==> src/rtl/laser_pkg.sv <==
// rtl/laser_pkg.sv - shared constants, state encoding and distance helper for laser_host
package laser_pkg;
  localparam int PT_NUM    = 40;
  localparam int COORD_W   = 4;
  localparam int RADIUS_SQ = 16;
  localparam int COVER_W   = 6;
  localparam int D2_W      = 9;

  typedef enum logic [2:0] {S_IDLE, S_SEND, S_WAIT, S_SCORE, S_REPORT} state_t;

  // Squared Euclidean distance; 9 bits holds the worst case 15^2 + 15^2 = 450.
  function automatic logic [D2_W-1:0] dist_sq(input logic [COORD_W-1:0] ax, ay, bx, by);
    logic [COORD_W-1:0] dx, dy;
    dx = (ax >= bx) ? ax - bx : bx - ax;
    dy = (ay >= by) ? ay - by : by - ay;
    return D2_W'(dx) * D2_W'(dx) + D2_W'(dy) * D2_W'(dy);
  endfunction
endpackage

==> src/rtl/laser_cover_chk.sv <==
// rtl/laser_cover_chk.sv - combinational check: is a point within radius 4 of either centre
module laser_cover_chk
  import laser_pkg::*;
(
  input  logic [COORD_W-1:0] px,
  input  logic [COORD_W-1:0] py,
  input  logic [COORD_W-1:0] c1x,
  input  logic [COORD_W-1:0] c1y,
  input  logic [COORD_W-1:0] c2x,
  input  logic [COORD_W-1:0] c2y,
  output logic               covered
);
  assign covered = (dist_sq(px, py, c1x, c1y) <= D2_W'(RADIUS_SQ)) ||
                   (dist_sq(px, py, c2x, c2y) <= D2_W'(RADIUS_SQ));
endmodule

==> src/rtl/laser_host.sv <==
// rtl/laser_host.sv - image store and sequencer driving the LASER solver
// LASER_HOST_SCORE_EN adds the SCORE state and coverage count.
module laser_host
  import laser_pkg::*;
#(
  parameter int IMG_NUM = 4,
  parameter int TIMEOUT = 1023,
  localparam int IW = (IMG_NUM > 1) ? $clog2(IMG_NUM) : 1,
  localparam int AW = $clog2(IMG_NUM * PT_NUM)
) (
  input  logic               CLK,
  input  logic               RST,
  input  logic               wr_en,
  input  logic [AW-1:0]      wr_addr,
  input  logic [COORD_W-1:0] wr_x,
  input  logic [COORD_W-1:0] wr_y,
  input  logic               start,
  output logic [COORD_W-1:0] X,
  output logic [COORD_W-1:0] Y,
  input  logic               DONE,
  input  logic [COORD_W-1:0] C1X,
  input  logic [COORD_W-1:0] C1Y,
  input  logic [COORD_W-1:0] C2X,
  input  logic [COORD_W-1:0] C2Y,
  output logic               res_valid,
  output logic [IW-1:0]      res_img,
  output logic [COORD_W-1:0] res_c1x,
  output logic [COORD_W-1:0] res_c1y,
  output logic [COORD_W-1:0] res_c2x,
  output logic [COORD_W-1:0] res_c2y,
  output logic [COVER_W-1:0] res_cover,
  output logic               res_timeout,
  output logic               busy,
  output logic               all_done
);
  localparam int DEPTH = IMG_NUM * PT_NUM;
  localparam int WW = $clog2(TIMEOUT + 1);
  localparam logic [5:0] PT_LAST = 6'(PT_NUM - 1);
  localparam logic [IW-1:0] IMG_LAST = IW'(IMG_NUM - 1);

  logic [2*COORD_W-1:0] mem_q [DEPTH];

  state_t               state_q, state_d;
  logic [IW-1:0]        img_q, img_d, res_img_q, res_img_d;
  logic [5:0]           pt_q, pt_d;
  logic [WW-1:0]        wait_q, wait_d;
  logic [COORD_W-1:0]   x_q, x_d, y_q, y_d;
  logic [COORD_W-1:0]   c1x_q, c1x_d, c1y_q, c1y_d, c2x_q, c2x_d, c2y_q, c2y_d;
  logic                 timeout_q, timeout_d;
  logic [AW-1:0]        send_addr;
  logic [2*COORD_W-1:0] send_pt;

  always_ff @(posedge CLK) begin
    if (wr_en && 32'(wr_addr) < DEPTH) mem_q[wr_addr] <= {wr_x, wr_y};
  end

`ifdef LASER_HOST_SCORE_EN
  logic [COVER_W-1:0]   cover_q, cover_d;
  logic [AW-1:0]        score_addr;
  logic [2*COORD_W-1:0] score_pt;
  logic                 covered;

  assign score_addr = AW'(img_q) * AW'(PT_NUM) + AW'(pt_q);
  assign score_pt   = mem_q[score_addr];

  laser_cover_chk u_cover_chk (
    .px(score_pt[2*COORD_W-1:COORD_W]), .py(score_pt[COORD_W-1:0]),
    .c1x(c1x_q), .c1y(c1y_q), .c2x(c2x_q), .c2y(c2y_q),
    .covered(covered)
  );
`endif

  always_comb begin
    state_d   = state_q;
    img_d     = img_q;
    pt_d      = pt_q;
    wait_d    = wait_q;
    c1x_d     = c1x_q;
    c1y_d     = c1y_q;
    c2x_d     = c2x_q;
    c2y_d     = c2y_q;
    timeout_d = timeout_q;
    res_img_d = res_img_q;
`ifdef LASER_HOST_SCORE_EN
    cover_d   = cover_q;
`endif
    case (state_q)
      S_IDLE: if (start) begin
        state_d   = S_SEND;
        img_d     = '0;
        pt_d      = '0;
        timeout_d = 1'b0;
      end
      S_SEND: if (pt_q == PT_LAST) begin
        state_d = S_WAIT;
        pt_d    = '0;
        wait_d  = '0;
      end else begin
        pt_d = pt_q + 6'd1;
      end
      S_WAIT: if (DONE) begin
        c1x_d = C1X;
        c1y_d = C1Y;
        c2x_d = C2X;
        c2y_d = C2Y;
`ifdef LASER_HOST_SCORE_EN
        cover_d = '0;
        state_d = S_SCORE;
`else
        state_d = S_REPORT;
`endif
      end else if (wait_q == WW'(TIMEOUT - 1)) begin
        state_d   = S_REPORT;
        timeout_d = 1'b1;
        c1x_d     = '0;
        c1y_d     = '0;
        c2x_d     = '0;
        c2y_d     = '0;
`ifdef LASER_HOST_SCORE_EN
        cover_d   = '0;
`endif
      end else begin
        wait_d = wait_q + WW'(1);
      end
`ifdef LASER_HOST_SCORE_EN
      S_SCORE: begin
        cover_d = cover_q + COVER_W'(covered);
        if (pt_q == PT_LAST) begin
          state_d = S_REPORT;
          pt_d    = '0;
        end else begin
          pt_d = pt_q + 6'd1;
        end
      end
`endif
      // Chaining straight into the next SEND keeps the solver stream gap-free.
      S_REPORT: if (img_q == IMG_LAST) begin
        state_d = S_IDLE;
      end else begin
        state_d   = S_SEND;
        img_d     = img_q + IW'(1);
        pt_d      = '0;
        timeout_d = 1'b0;
      end
      default: state_d = S_IDLE;
    endcase
    if (state_d == S_REPORT) res_img_d = img_q;
  end

  // X/Y are registered, so fetch the point that will be on the bus next cycle.
  assign send_addr = AW'(img_d) * AW'(PT_NUM) + AW'(pt_d);
  assign send_pt   = mem_q[send_addr];

  always_comb begin
    x_d = '0;
    y_d = '0;
    if (state_d == S_SEND) {x_d, y_d} = send_pt;
  end

  always_ff @(posedge CLK or posedge RST) begin
    if (RST) begin
      state_q   <= S_IDLE;
      img_q     <= '0;
      pt_q      <= '0;
      wait_q    <= '0;
      x_q       <= '0;
      y_q       <= '0;
      c1x_q     <= '0;
      c1y_q     <= '0;
      c2x_q     <= '0;
      c2y_q     <= '0;
      timeout_q <= 1'b0;
      res_img_q <= '0;
`ifdef LASER_HOST_SCORE_EN
      cover_q   <= '0;
`endif
    end else begin
      state_q   <= state_d;
      img_q     <= img_d;
      pt_q      <= pt_d;
      wait_q    <= wait_d;
      x_q       <= x_d;
      y_q       <= y_d;
      c1x_q     <= c1x_d;
      c1y_q     <= c1y_d;
      c2x_q     <= c2x_d;
      c2y_q     <= c2y_d;
      timeout_q <= timeout_d;
      res_img_q <= res_img_d;
`ifdef LASER_HOST_SCORE_EN
      cover_q   <= cover_d;
`endif
    end
  end

  assign X           = x_q;
  assign Y           = y_q;
  assign res_valid   = (state_q == S_REPORT);
  assign all_done    = res_valid && (img_q == IMG_LAST);
  assign busy        = (state_q != S_IDLE);
  assign res_img     = res_img_q;
  assign res_c1x     = c1x_q;
  assign res_c1y     = c1y_q;
  assign res_c2x     = c2x_q;
  assign res_c2y     = c2y_q;
  assign res_timeout = timeout_q;
`ifdef LASER_HOST_SCORE_EN
  assign res_cover   = cover_q;
`else
  assign res_cover   = '0;
`endif
endmodule

==> config.mk <==
export PLATFORM = ihp-sg13g2
export DESIGN_NAME = laser_host
export DESIGN_NICKNAME = d
export VERILOG_FILES = /design/src/rtl/laser_pkg.sv /design/src/rtl/laser_cover_chk.sv /design/src/rtl/laser_host.sv
export SDC_FILE = /design/constraint.sdc
export NUM_CORES = 2
export LEC_CHECK = 0
export BUFFER_PORTS_ARGS = -buffer_cell sg13g2_buf_4
export CORE_ASPECT_RATIO = 2
export CORE_UTILIZATION = 50
export DETAILED_ROUTE_END_ITERATION = 8
export GPL_TIMING_DRIVEN = 0
export MAX_ROUTING_LAYER = Metal4
export PLACE_DENSITY = 0.68
export SLEW_MARGIN = 20
export SYNTH_ARGS = -nofsm -noshare
export SYNTH_HDL_FRONTEND = slang
export SYNTH_SLANG_ARGS = --single-unit
==> constraint.sdc <==
create_clock -name CLK -period 2.5 [get_ports CLK]
set_input_delay 0.125 -clock CLK [delete_from_list [all_inputs] [get_ports CLK]]
set_output_delay 0.125 -clock CLK [all_outputs]
set_load 0.05 [all_outputs]
## Word-level counts from Yosys, hierarchy flattened

Memories as Yosys holds them, arrays and structs flattened.
Cells that the tools add are included.

- Register bits: 48
- RAM bits: 1280
- Input port bits: 37
- Output and inout bits: 36
- Word-level logic and storage cells: 74
- Memories: 1

- Add/subtract/negate cells: 4
- Multiply operators: 1
- Magnitude comparators: 1
- Equality and inequality tests: 14
- Mux-type cells: 31
- Reductions and logical operators: 10

Memory list:

| name | words | width | read ports | clocked after Yosys merged registers in | wr ports | RTL line | RTL |
|---|---|---|---|---|---|---|---|
| mem_q | 160 | 8 | 1 | 0 | 1 | laser_host.sv:41 | `logic [2*COORD_W-1:0] mem_q [DEPTH];` |

Operator list:

| kind | count |
|---|---|
| two-way mux 10 bit | 3 |
| two-way mux 4 bit | 7 |
| case mux 10 bit (2 select lines) | 1 |
| two-way mux 6 bit | 3 |
| case mux 6 bit (3 select lines) | 1 |
| two-way mux 3 bit | 4 |
| != test 2 bit, second input constant | 6 |
| case mux 3 bit (4 select lines) | 1 |
| adder 10 x 1 -> 10 bit, second input constant | 1 |
| == test 10 bit, second input constant | 1 |
| adder 8 x 6 -> 8 bit | 1 |
| less-than comparator 8 bit, second input constant | 1 |
| two-way mux 1 bit | 7 |
| adder 6 x 1 -> 6 bit, second input constant | 1 |
| == test 3 x 1 -> 1 bit, second input constant | 2 |
| == test 3 bit, second input constant | 2 |
| == test 6 bit, second input constant | 1 |
| nonzero test 3 bit | 2 |
| multiplier 2 x 3 -> 5 bit, second input constant | 1 |
| AND reduction 5 bit | 1 |
| two-way mux 2 bit | 2 |
| case mux 2 bit (2 select lines) | 1 |
| AND reduction 4 bit | 1 |
| nonzero test 2 bit | 2 |
| other kinds (7) | 8 |

## Depth between registers and ports, before layout

An unclocked memory read counts as a cell.

- Depth in word-level cells: 7
- Mapped depth: 18
- Gate-level depth less buffers: 12

## Worst setup path before layout

No wires, ideal clock.

- Kind: flip-flop to flip-flop
- Start point: reg state_q[0]
- End point: reg y_q[2], in the netlist Y[2]
- Library setup time: 126 ps
- Arrival time: 2012 ps
- Data required time: 2374 ps
- Setup slack: 362 ps
- Cell stages (with the launch flop): 16
- Path buffers: 7
- Cell sequence: dfrbpq_1 -> buf_16 -> or2_1 -> buf_2 -> mux2_1 -> buf_4 -> a21o_1 -> buf_2 -> buf_4 -> buf_2 -> buf_4 -> mux4_1 -> mux4_1 -> a221oi_1 -> a21o_1 -> nand3_1

- Word-level cells in the longest chain between the ends: 6
- Elaborated cells on any way between the ends: 16
- Classes of those cells: add/sub (1); mul (1); eq/ne (4); mux (8); reduce/logical (1); memory (1)

Ends and longest elaborated chain:

| item | RTL line | RTL |
|---|---|---|
| start: declaration | laser_host.sv:43 | `state_t state_q, state_d;` |
| start signal: assignment | laser_host.sv:178 | `state_q <= state_d;` |
| == test 3 bit / logical NOT 3 bit (equally long branches) | laser_host.sv:87 | `case (state_q)` |
| case mux 2 bit (2 select lines) | laser_host.sv:87 |  |
| multiplier 2 x 3 -> 5 bit | laser_host.sv:151 | `assign send_addr = AW'(img_d) * AW'(PT_NUM) + AW'(pt_d);` |
| adder 8 x 6 -> 8 bit | laser_host.sv:151 |  |
| memory read (160 x 8 bit) | n/a |  |
| two-way mux 4 bit * | laser_host.sv:157 | `if (state_d == S_SEND) {x_d, y_d} = send_pt;` |
| net y_d[2] | laser_host.sv:47 | `logic [COORD_W-1:0] x_q, x_d, y_q, y_d;` |
| end signal: assignment | laser_host.sv:183 | `y_q <= y_d;` |
| end: declaration | laser_host.sv:47 |  |

The timed path passes the listed nets; every way through them passes the cells marked *.
A chain may end at the register's enable or synchronous reset.

## Final worst setup path

- Start point: reg state_q[0]
- End point: reg x_q[1], in the netlist X[1]

- Word-level cells in the longest chain between the ends: 6
- Elaborated cells on any way between the ends: 16
- Classes of those cells: add/sub (1); mul (1); eq/ne (4); mux (8); reduce/logical (1); memory (1)

Ends and longest elaborated chain:

| item | RTL line | RTL |
|---|---|---|
| == test 3 bit / logical NOT 3 bit (equally long branches) | laser_host.sv:87 |  |
| case mux 2 bit (2 select lines) * | laser_host.sv:87 |  |
| net img_d[0] | laser_host.sv:44 | `logic [IW-1:0] img_q, img_d, res_img_q, res_img_d;` |
| multiplier 2 x 3 -> 5 bit * | laser_host.sv:151 |  |
| adder 8 x 6 -> 8 bit * | laser_host.sv:151 |  |
| memory read (160 x 8 bit) * | n/a |  |
| two-way mux 4 bit * | laser_host.sv:157 |  |
| net x_d[1] | laser_host.sv:47 |  |
| end signal: assignment | laser_host.sv:166 | `x_q <= '0;` |
| end signal: assignment | laser_host.sv:182 | `x_q <= x_d;` |
| end: declaration | laser_host.sv:47 |  |

Marked as above.

==> metrics.md <==
| Metric | Value |
|---|---|
| Die height | just over 700 um |
| Worst hold path startpoint | wr_x[2] |
| Worst setup SP type | flop |
| Switching pwr | 22.65 mW |
| Buffers on Ports | 50 |
| Min-Delay Path Class | input port to flop |
| Worst Path Max Fanout | 8 |
| WL/cell | 55.26 um |
| Share of layout cells above drive strength 1 | 0.1014 |
| Area grow syn2layout | 25.49% |
| Die width | 373.3 um |
| Sequential share of power | 0.369 |
| Die ar. | 265,600 um^2 |
| Total GRT Usage | 0.2320 |
| TritonCTS clock tree | done |
| FF+latch count, synth | around 1,300 |
| Data required, critical path | approximately 2.7 ns |
| Worst VDD drop | around 9 mV |
| Vias/cell | just over 7 |
| Setup Viol. Count Final | 8 |
| Ratio of final minimum period to clock period | 1.173 |
| Area fraction of the dominant cell type after synthesis | 0.5685 |
| Number of top-level pins | 73 |
| Reg area | 65,060 um^2 |
| Worst reg-to-reg path cell count | 18 |
| Mapped cell area | 114,400 um^2 |
| WL Metal2 | 174.0 mm |
| Metal3 routed WL | 130.0 mm |
| First-pass GRT wire length | between 400 and 500 mm |
| Clock Sinks | between 1,000 and 1,500 |
| Fillers | 10,200 |
| GR Overflow Total | 0 |
| Leak | about 6400 nW |
| Hold Fails Final Rpt | 0 |
| Total wire length | 353.7 mm |
| Initial Util | 0.5033 |
| Family with the most delay on the worst path | simple AND/OR/NAND/NOR gates |
| Post-DP HPWL | 275.1 mm |
| TritonRoute pass-1 iters | 5 |
| Clock power share | 0.235 |
| Cts bufs inserted | 215 |
| Via count | 45,530 |
| Post-synth top area cell | dfrbpq_1 |
| PwrDens | 582.3 nW/um^2 |
| RSZ-0062 raised after global routing | yes |
| Internal power | about 61 mW |
| Largest net degree at the start of global routing | 17 |
| Register area share after synthesis | 0.5685 |
| Final routed DRC violation total | 0 |
| Antenna-violating nets left | 0 |
| Gpl congestion | 0.6963 |
| Failing checks | fanout limit, setup timing |
| Min Clock Period, post-route | 2.933 ns |
| Crit path capture type | flop |
| Worst slew pin tran | ~0.67 ns |
| Mapped Cells | 4,351 |
| R2r startpoint | state_q[0]$_DFF_PP0_ |
| Post-layout nets | 6,422 |
| Setup CP Type | flop to flop |
| Vias in the first global route | 43,150 |
| Footprint of the multi-input gates | 44,320 um^2 |
| FMAX | 0.3410 GHz |
| CP Buf/Inv Count | 9 |
| Max-cap violations | 0 |
| Htree depth | 5 |
| Outcome | finished, violations left |
| WP data arrival | 3.16 ns |
| Hold path depth | 3 |
| Clock Root Buffer | buf_16 |
| Crit-path cells | buf_8 -> or2_1 -> buf_1 -> o21ai_1 -> nand2_2 -> buf_8 -> inv_2 -> nand3_1 -> buf_1 -> xor2_1 -> buf_8 -> buf_8 -> buf_8 -> buf_8 -> nand4_1 -> and4_1 -> o21ai_1 -> nand4_1 |
| Synth warn | 1 |
| Max-fanout violation count | 3 |
| R2R Setup Slk | -0.43 ns |
| Max Transition Viols Final | 0 |
| Worst skew pair latency | approximately 0.44 ns |
| Top cells by area, synth | dfrbpq_1 (57%), mux2_1 (22%), mux4_1 (11%) |
| Setup Skew | between 0.02 and 0.03 ns |
| Number of DRC markers in iteration 0 | just over 5,000 |
| Worst hold slack | 0.1274 ns |
| Critical Path Slowest Stage Cell | nand4_1 |
| Antenna violations before repair | 16 |
| Tap cells | 0 |
| Clock Path Buffers | 4 |
| R2R Path End | X[1]$_DFF_PP0_ |
| Syn_area_per_cell | 26.30 um^2 |
| Crit-path max cell delay | 0.30 ns |
| Core area | 227,400 um^2 |
| Setup TNS | -2.102 ns |
| Most common cell on crit path | buf_8 |
| Max transition margin | 0.7308 |
| Hold EP | mem_q[70][6]$_DFFE_PP_ |
| Synth cell types | 41 |
| Sw Share | 0.2709 |
| Routed wl Metal4 | 49.74 mm |
| Part of the power in combinational logic | 0.397 |
| # rows | approximately 180 |
| Reg clk slew, reported paths | 0.03 ns |
| Commonest register cell after synthesis | dfrbpq_1 |
| Slack of the critical path | -0.4328 ns |
## cell usage after synthesis, types with 2 or more instances
library cell  number
a221oi_1          14
nand3b_1           3
a22oi_1           31
inv_1             44
nand3_1           75
and2_1            17
and4_1             7
or4_1              3
buf_4             55
nor2b_1           17
a21oi_2            2
nand2b_1          39
mux2_1          1372
buf_8             34
buf_1            393
nor2_1           168
mux4_1           332
xor2_1             5
dfrbpq_1        1328
a21oi_1           43
nand2_2            2
xnor2_1            7
o21ai_1           44
nor4_1             7
buf_16             3
buf_2             47
nand4_1           29
or2_1             21
and3_1             7
nand2_1          162
inv_2              2
nor3_1            19
a21o_1            11
## cells by family after synthesis
group           count (synthesis)  share of synthesized area
other cells                     2                  0.0001268
mux                          1705                     0.3282
buf+inv                       578                    0.04604
simple gates                  581                    0.04251
xor+xnor                       12                   0.001522
compound gates                145                    0.01309
flops                        1328                     0.5685
## final cells by class
cell class | count | area share
flip-flops and latches | 1328 | 0.4531
multi-input cells | 2443 | 0.3086
clock buffers | 221 | 0.06981
tie cells | 1286 | 0.06499
repair buffers | 542 | 0.05654
plain buffers | 523 | 0.04459
inverters | 46 | 0.001920
diodes | 12 | 0.0004548
## state kept, by name, indices dropped and copies added (netlist names)
register,cells
pt_q,6
res_c1y,4
Y,4
X,4
res_img,2
state_q,3
mem_q,1280
wait_q,10
res_c1x,4
res_timeout,1
res_c2x,4
res_c2y,4
img_q,2
## repair_timing
| item | CTS | global route |
|---|---|---|
| pin swaps | 50 | 61 |
| endpoints found under the hold margin | 19 | 0 |
| hold buffers | 18 | 0 |
| gates resized for setup | 516 | 117 |
| endpoints found under the setup margin | 11 | 8 |
| setup buffers | 118 | 99 |
## worst min-delay path: cells and delay by family
kind | cells | cell delay (ns)
buffers and inverters | 2 | 0.27
multiplexers | 1 | 0.12
## power by group through the flow
stage	Clock, mW	Combinational [mW]	Sequential (mW)
floorplan	0	15.0	31.0
global placement	0	23.6	31.0
detailed placement	0	26.2	31.0
CTS	19.5	30.8	30.8
global route	20.3	33.9	30.9
finish	19.6	33.2	30.8
## metrics by stage
stage	power, mW	instance area, um^2	cells	utilization	worst slack (ns)
detailed placement	57.24	126500	5969	0.5566	-3.627
CTS	81.12	141600	6303	0.6228	-0.3246
floorplan	46.05	123800	5635	-	0.3619
global route	85.01	143600	6400	0.6316	-0.5002
global placement	54.61	124500	5685	0.5475	-0.9931
finish	83.63	143600	6401	0.6316	-0.4328
## metal layers
layer | part of all wire | track usage | vias to the layer above
Metal1 | - | - | 20030
Metal2 | 0.49 | 0.4306 | 22580
Metal3 | 0.37 | 0.2226 | 2921
Metal4 | 0.14 | 0.04487 | 0
Metal5 | 0 | - | -
## placed cells by master, fill, tap and decap left out, drive strengths merged
cell type and n:
nand3b 3, xor2 5, mux2 1373, inv 46
nand3 75, nor2b 17, dfrbpq 1328, antennanp 12
nor3 20, tielo 6, and2 17, and3 8
and4 7, or2 21, a21oi 45, mux4 332
nor2 168, buf 1268, o21ai 44, or4 3
nand2b 40, nand4 29, nand2 164, xnor2 7
dlygate4sd3 18, or3 1, nor4 8, a21o 11
tiehi 1280, a221oi 14, a22oi 31
## how the worst max path moves through the flow
stage,start,end,slack [ns],cells past startpoint
3_5_place_dp,state_q[1]$_DFF_PP0_,Y[2]$_DFF_PP0_,-3.63,22
5_1_grt,state_q[0]$_DFF_PP0_,X[1]$_DFF_PP0_,-0.50,16
2_1_floorplan,state_q[0]$_DFF_PP0_,Y[2]$_DFF_PP0_,0.36,15
4_1_cts,state_q[0]$_DFF_PP0_,X[1]$_DFF_PP0_,-0.32,17
6_report,state_q[0]$_DFF_PP0_,X[1]$_DFF_PP0_,-0.43,18
3_3_place_gp,state_q[0]$_DFF_PP0_,X[1]$_DFF_PP0_,-0.99,15
Note: power is estimated with default switching activity, not from simulation.
